===== src/rtl/gamepad_scan.sv =====
// Serial game-pad reader: N_PADS pads sharing latch/clock, N_BITS per pad.
// Optional macro GAMEPAD_PRESENT_EN adds per-pad presence detection.
module gamepad_scan #(
  parameter int N_PADS      = 1,
  parameter int N_BITS      = 12,
  parameter int CLK_DIV     = 6,
  parameter int POLL_CYCLES = 16666
) (
  input  logic                     clk,
  input  logic                     rst,
  input  logic                     start,
  input  logic                     auto_en,
  input  logic [N_PADS-1:0]        game_data,
  output logic                     game_latch,
  output logic                     game_clk,
  output logic [N_PADS*N_BITS-1:0] buttons,
  output logic                     busy,
`ifdef GAMEPAD_PRESENT_EN
  output logic [N_PADS-1:0]        present,
`endif
  output logic                     valid
);

  localparam int PW = $clog2(POLL_CYCLES + 1);
  localparam int DW = $clog2(2 * CLK_DIV);
  localparam int BW = $clog2(N_BITS);
  localparam logic [PW-1:0] POLL_LAST  = PW'(POLL_CYCLES - 1);
  localparam logic [DW-1:0] LATCH_LAST = DW'(2 * CLK_DIV - 1);
  localparam logic [DW-1:0] HALF_LAST  = DW'(CLK_DIV - 1);
  localparam logic [BW-1:0] BIT_LAST   = BW'(N_BITS - 1);

  typedef enum logic [2:0] {
    S_IDLE, S_LATCH, S_SETTLE, S_CLK_LO, S_CLK_HI, S_DONE
  } state_t;

  state_t                     state;
  logic [DW-1:0]              div_cnt;
  logic [BW-1:0]              bit_idx;
  logic [PW-1:0]              poll_cnt;
  logic [N_PADS-1:0]          sync1, sync2;
  logic [N_PADS*N_BITS-1:0]   shadow, sampled, loaded;
  logic [N_PADS-1:0]          pad_present;
  logic                       trigger;

  assign trigger = (state == S_IDLE) &&
                   (start || (auto_en && (poll_cnt == POLL_LAST)));

  always_ff @(posedge clk or posedge rst) begin
    if (rst) begin
      sync1 <= '0;
      sync2 <= '0;
    end else begin
      sync1 <= game_data;
      sync2 <= sync1;
    end
  end

  // Shadow word with the current bit position overwritten by the live sample;
  // lets the final sample and the buttons load share one clock edge.
  always_comb begin
    sampled = shadow;
    for (int p = 0; p < N_PADS; p++)
      sampled[p*N_BITS + int'(bit_idx)] = ~sync2[p];
  end

`ifdef GAMEPAD_PRESENT_EN
  // A pad whose line read 0 on every sample is unplugged (pull-down).
  always_comb begin
    loaded      = sampled;
    pad_present = '0;
    for (int p = 0; p < N_PADS; p++) begin
      pad_present[p] = ~&sampled[p*N_BITS +: N_BITS];
      if (!pad_present[p]) loaded[p*N_BITS +: N_BITS] = '0;
    end
  end
`else
  always_comb begin
    loaded      = sampled;
    pad_present = '1;
  end
`endif

  always_ff @(posedge clk or posedge rst) begin
    if (rst) begin
      state      <= S_IDLE;
      div_cnt    <= '0;
      bit_idx    <= '0;
      poll_cnt   <= '0;
      shadow     <= '0;
      buttons    <= '0;
      game_latch <= 1'b0;
      game_clk   <= 1'b1;
      busy       <= 1'b0;
      valid      <= 1'b0;
`ifdef GAMEPAD_PRESENT_EN
      present    <= '0;
`endif
    end else begin
      valid <= 1'b0;
      if (!auto_en || trigger) poll_cnt <= '0;
      else if (state == S_IDLE) poll_cnt <= poll_cnt + 1'b1;

      case (state)
        S_IDLE: begin
          if (trigger) begin
            state      <= S_LATCH;
            game_latch <= 1'b1;
            busy       <= 1'b1;
            div_cnt    <= '0;
            bit_idx    <= '0;
          end
        end
        S_LATCH: begin
          if (div_cnt == LATCH_LAST) begin
            state      <= S_SETTLE;
            game_latch <= 1'b0;
            div_cnt    <= '0;
          end else begin
            div_cnt <= div_cnt + 1'b1;
          end
        end
        S_SETTLE: begin
          if (div_cnt == HALF_LAST) begin
            shadow   <= sampled;
            bit_idx  <= BW'(1);
            state    <= S_CLK_LO;
            game_clk <= 1'b0;
            div_cnt  <= '0;
          end else begin
            div_cnt <= div_cnt + 1'b1;
          end
        end
        S_CLK_LO: begin
          if (div_cnt == HALF_LAST) begin
            state    <= S_CLK_HI;
            game_clk <= 1'b1;
            div_cnt  <= '0;
          end else begin
            div_cnt <= div_cnt + 1'b1;
          end
        end
        S_CLK_HI: begin
          if (div_cnt == HALF_LAST) begin
            shadow  <= sampled;
            div_cnt <= '0;
            if (bit_idx == BIT_LAST) begin
              state   <= S_DONE;
              valid   <= 1'b1;
              buttons <= loaded;
`ifdef GAMEPAD_PRESENT_EN
              present <= pad_present;
`endif
            end else begin
              bit_idx  <= bit_idx + 1'b1;
              state    <= S_CLK_LO;
              game_clk <= 1'b0;
            end
          end else begin
            div_cnt <= div_cnt + 1'b1;
          end
        end
        S_DONE: begin
          state <= S_IDLE;
          busy  <= 1'b0;
        end
        default: begin
          state <= S_IDLE;
          busy  <= 1'b0;
        end
      endcase
    end
  end

endmodule


===== config.mk =====
export PLATFORM = asap7
export DESIGN_NAME = gamepad_scan
export DESIGN_NICKNAME = d
export VERILOG_FILES = /design/src/rtl/gamepad_scan.sv
export SDC_FILE = /design/constraint.sdc
export NUM_CORES = 1
export LEC_CHECK = 0
export BUFFER_PORTS_ARGS = -buffer_cell BUFx4_ASAP7_75t_R
export CAP_MARGIN = 20
export CORE_UTILIZATION = 65
export CORNER = WC
export DETAILED_ROUTE_END_ITERATION = 8
export PLACE_DENSITY_LB_ADDON = 0.25
export SLEW_MARGIN = 20
export SYNTH_ARGS = -nofsm -noshare
export SYNTH_HDL_FRONTEND = slang
export SYNTH_SLANG_ARGS = --single-unit

===== constraint.sdc =====
# times in ps, capacitances in fF
create_clock -name clk -period 700 [get_ports clk]
set_input_delay 0 -clock clk [delete_from_list [all_inputs] [get_ports clk]]
set_output_delay 0 -clock clk [all_outputs]
set_load 5 [all_outputs]

==> metrics.md <==
| Metric | Value |
|---|---|
| Die X | 10.4 um |
| Routed length per instance | about 1.7 um |
| Unrepaired setup endpoints after global routing | false |
| Final Wtd Congestion | 0.586 |
| Stages on worst setup path | 5 |
| Syn Area/Cell | 0.141 sq um |
| Pin count of the biggest net entering global routing | 32 |
| Inserted Clock Buffers | 5 |
| Rows | 30 |
| Crit Reg-Reg Startpoint | state[2]$_DFFE_PP0P_ |
| Initial Util | approximately two thirds |
| Final worst path period need | 514 ps |
| FMAX | roughly 1900 MHz |
| Cell area power density | between 4000 and 5000 nW/um^2 |
| Rel. slew slack | roughly 37% |
| Final max-slew violation count | 0 |
| VDD IR max | 0.00133 V |
| Setup Viol. Count Final | 0 |
| Required @ worst endpoint | roughly 770 ps |
| CTS Root Buffer Type | BUFx2 |
| Core ar. | 67.4 sq um |
| Worst path buffer plus inverter count | 1 |
| Largest delay contributor family on the critical path | simple AND/OR/NAND/NOR gates |
| Chip height | 10.4 um |
| Layout Nets | between 400 and 500 |
| Hold/Removal Path Class | input port to flip-flop |
| Vias post-DR | 3184 |
| WHS Path Cells | 5 |
| Synth Instances | 321 |
| Via density | 6.89 |
| CTS tree | built |
| PortBufs | 20 |
| Leak | 0.560 uW |
| Synth Warn # | 1 |
| Reg2Reg Depth | 5 |
| CP peak stage delay | 173 ps |
| Worst Path Max Fanout | 11 |
| Crit path from | state[2]$_DFFE_PP0P_ |
| All-Layer GR Usage | 8.97% |
| Fin Clk Skew | 11.2 ps |
| Setup slack, reg-to-reg | ~190 ps |
| CP endpoint kind | flip-flop |
| Final hold viol count | 0 |
| Seq cells post-synth | 55 |
| Vias in the first global route | 2928 |
| Clock slew at reported path FFs | between 70 and 80 ps |
| Mapped Area | 45.4 sq um |
| Sequential Area | between 20 and 25 sq um |
| Global-route wire length before repair | approximately 1300 um |
| Detailed Place HPWL | 572 um |
| Final Cycle Share | 73.5% |
| Tot Pwr | 209 uW |
| DR pass1 iterations | 4 |
| Crit path to | buttons[4]$_DFFE_PP0P_ |
| Fin Setup TNS | 0 ps |
| ANT cells | 0 |
| Max clock buf depth | 2 |
| Critical path data arrival time | slightly below 600 ps |
| DRC | 0 |
| Status | finished, final reports clean |
| Post-synthesis sequential area ratio | 45.9% |
| Worst-Skew Late Latency | 90 ps |
| I/O pin total | 21 |
| CP max stage cell | DFFASRHQNx1 |
| CP Launch Type | flip-flop |
| Syn-to-layout area delta | 14.8% |
| First DRT Iteration DRCs | between 80 and 90 |
| Fin Hold WS | 7.05 ps |
| WL final | 771 um |
| Htree depth | 2 |
| Die area | 107 sq um |
| Ratio of cells with drive above 1 in the final layout | 25.4% |
| Critical path class | flip-flop to flip-flop |
| Gr ovfl total | 0 |
| Remaining antenna violation count | 0 |
| Max cap viols | 0 |
| Cell Chain, Critical Path | INVx1 -> AND2x2 -> NAND3x1 -> OR3x1 -> OA21x2 |
| Clock Sinks | 55 |
| Yosys cell types | 37 |
| Reg2Reg Capture Point | buttons[4]$_DFFE_PP0P_ |
| Area of the multi-input gates | 21.5 sq um |
| Least-Margin Pin Slew | 202 ps |
| Fillers | 332 |
[cell usage after synthesis, drive strengths merged]
| master | count | area, sq um |
|---|---|---|
| DFFASRHQN | 55 | 20.8 |
| AO32 | 2 | 0.233 |
| INV | 42 | 1.84 |
| TIEHI | 1 | 0.0437 |
| NAND2 | 23 | 2.01 |
| XNOR2 | 4 | 0.656 |
| AND5 | 9 | 1.05 |
| OR2 | 6 | 0.583 |
| AO221 | 1 | 0.146 |
| NOR3 | 1 | 0.160 |
| AOI21 | 16 | 1.87 |
| OR4 | 9 | 0.948 |
| OAI21 | 7 | 0.816 |
| AO21 | 18 | 1.57 |
| OA211 | 1 | 0.117 |
| AND3 | 31 | 2.74 |
| OR5 | 3 | 0.350 |
| NAND3 | 3 | 0.612 |
| AND4 | 7 | 0.714 |
| BUF | 15 | 1.18 |
| OA21 | 18 | 1.84 |
| OA22 | 2 | 0.292 |
| AO31 | 1 | 0.233 |
| NOR2 | 14 | 1.28 |
| XOR2 | 5 | 0.802 |
| OR3 | 9 | 0.787 |
| AND2 | 17 | 1.55 |
| OAI22 | 1 | 0.146 |
[metal layers]
layer	track usage, %	vias up	wire length (um)
M1	-	1197	-
M2	19.1	1778	270
M3	20.4	187	428
M4	1.79	22	57
M5	2.01	0	15
M6	0	0	0
M7	0	-	0
[cells by family after synthesis]
family,synth area share [%]
simple gates,28.2
compound gates,16.0
buf+inv,6.65
flops,45.9
xor+xnor,3.21
other cells,0.0963
[timing repair]
item | in CTS | in global routing
gates resized for setup | 0 | 0
hold buffers | 13 | 0
setup buffers | 0 | 0
hold endpoints to repair | 40 | 0
setup endpoints to repair | 0 | 0
[power breakdown]
group          switching [uW]  total [uW]  internal, uW
combinational            48.2        91.1          42.5
clock                    23.3        34.4          11.1
sequential               18.1        83.9          65.6
total                    89.6         209           119
[state kept, by name, indices dropped and copies added, names as in the netlist]
name,flops
sync1,1
poll_cnt,15
state,3
valid,1
sync2,1
game_clk,1
shadow,11
div_cnt,4
busy,1
game_latch,1
buttons,12
bit_idx,4
[area by class of cell]
class                      instances  share of cell area [%]
tie                               55                    4.61
clock inverter                     2                   0.363
clock buffer                       6                    1.03
sequential                        55                    40.0
multi-input combinational        208                    41.2
tap                               60                    3.35
inverter                          42                    3.55
timing repair buffer              34                    5.87
[layout by cell type, fill, tap and decap left out, types with 16 or more instances in the layout]
cell / instances
NAND2x1: 23
AOI21x1: 16
DFFASRHQNx1: 55
INVx1: 41
AO21x1: 18
TIEHIx1: 55
OA21x2: 18
BUFx2: 19
AND3x1: 29
BUFx4: 20
AND2x2: 16
[worst min path at each step]
stage,startpoint,end
6_report,start,poll_cnt[0]$_DFFE_PP0P_
5_1_grt,start,poll_cnt[0]$_DFFE_PP0P_
4_1_cts,start,poll_cnt[0]$_DFFE_PP0P_
3_5_place_dp,game_data,sync1$_DFF_PP0_
3_3_place_gp,game_data,sync1$_DFF_PP0_
2_1_floorplan,game_data,sync1$_DFF_PP0_
[stage by stage]
stage,cells,utilization [%],instance area [sq um],setup WS (ps)
3_3_place_gp,441,74.9,50.5,206
3_5_place_dp,441,74.9,50.5,197
4_1_cts,462,77.4,52.2,189
5_1_grt,462,77.4,52.2,171
6_report,462,77.4,52.2,186
2_1_floorplan,375,-,47.8,238
[worst reg2reg max path: cells and delay by family, from the launching register on]
family | cells | stage delay, ps
simple gates | 3 | 198
flops | 1 | 173
buf+inv | 1 | 89
compound gates | 1 | 32
No activity file was read; power rests on OpenSTA's default activity.
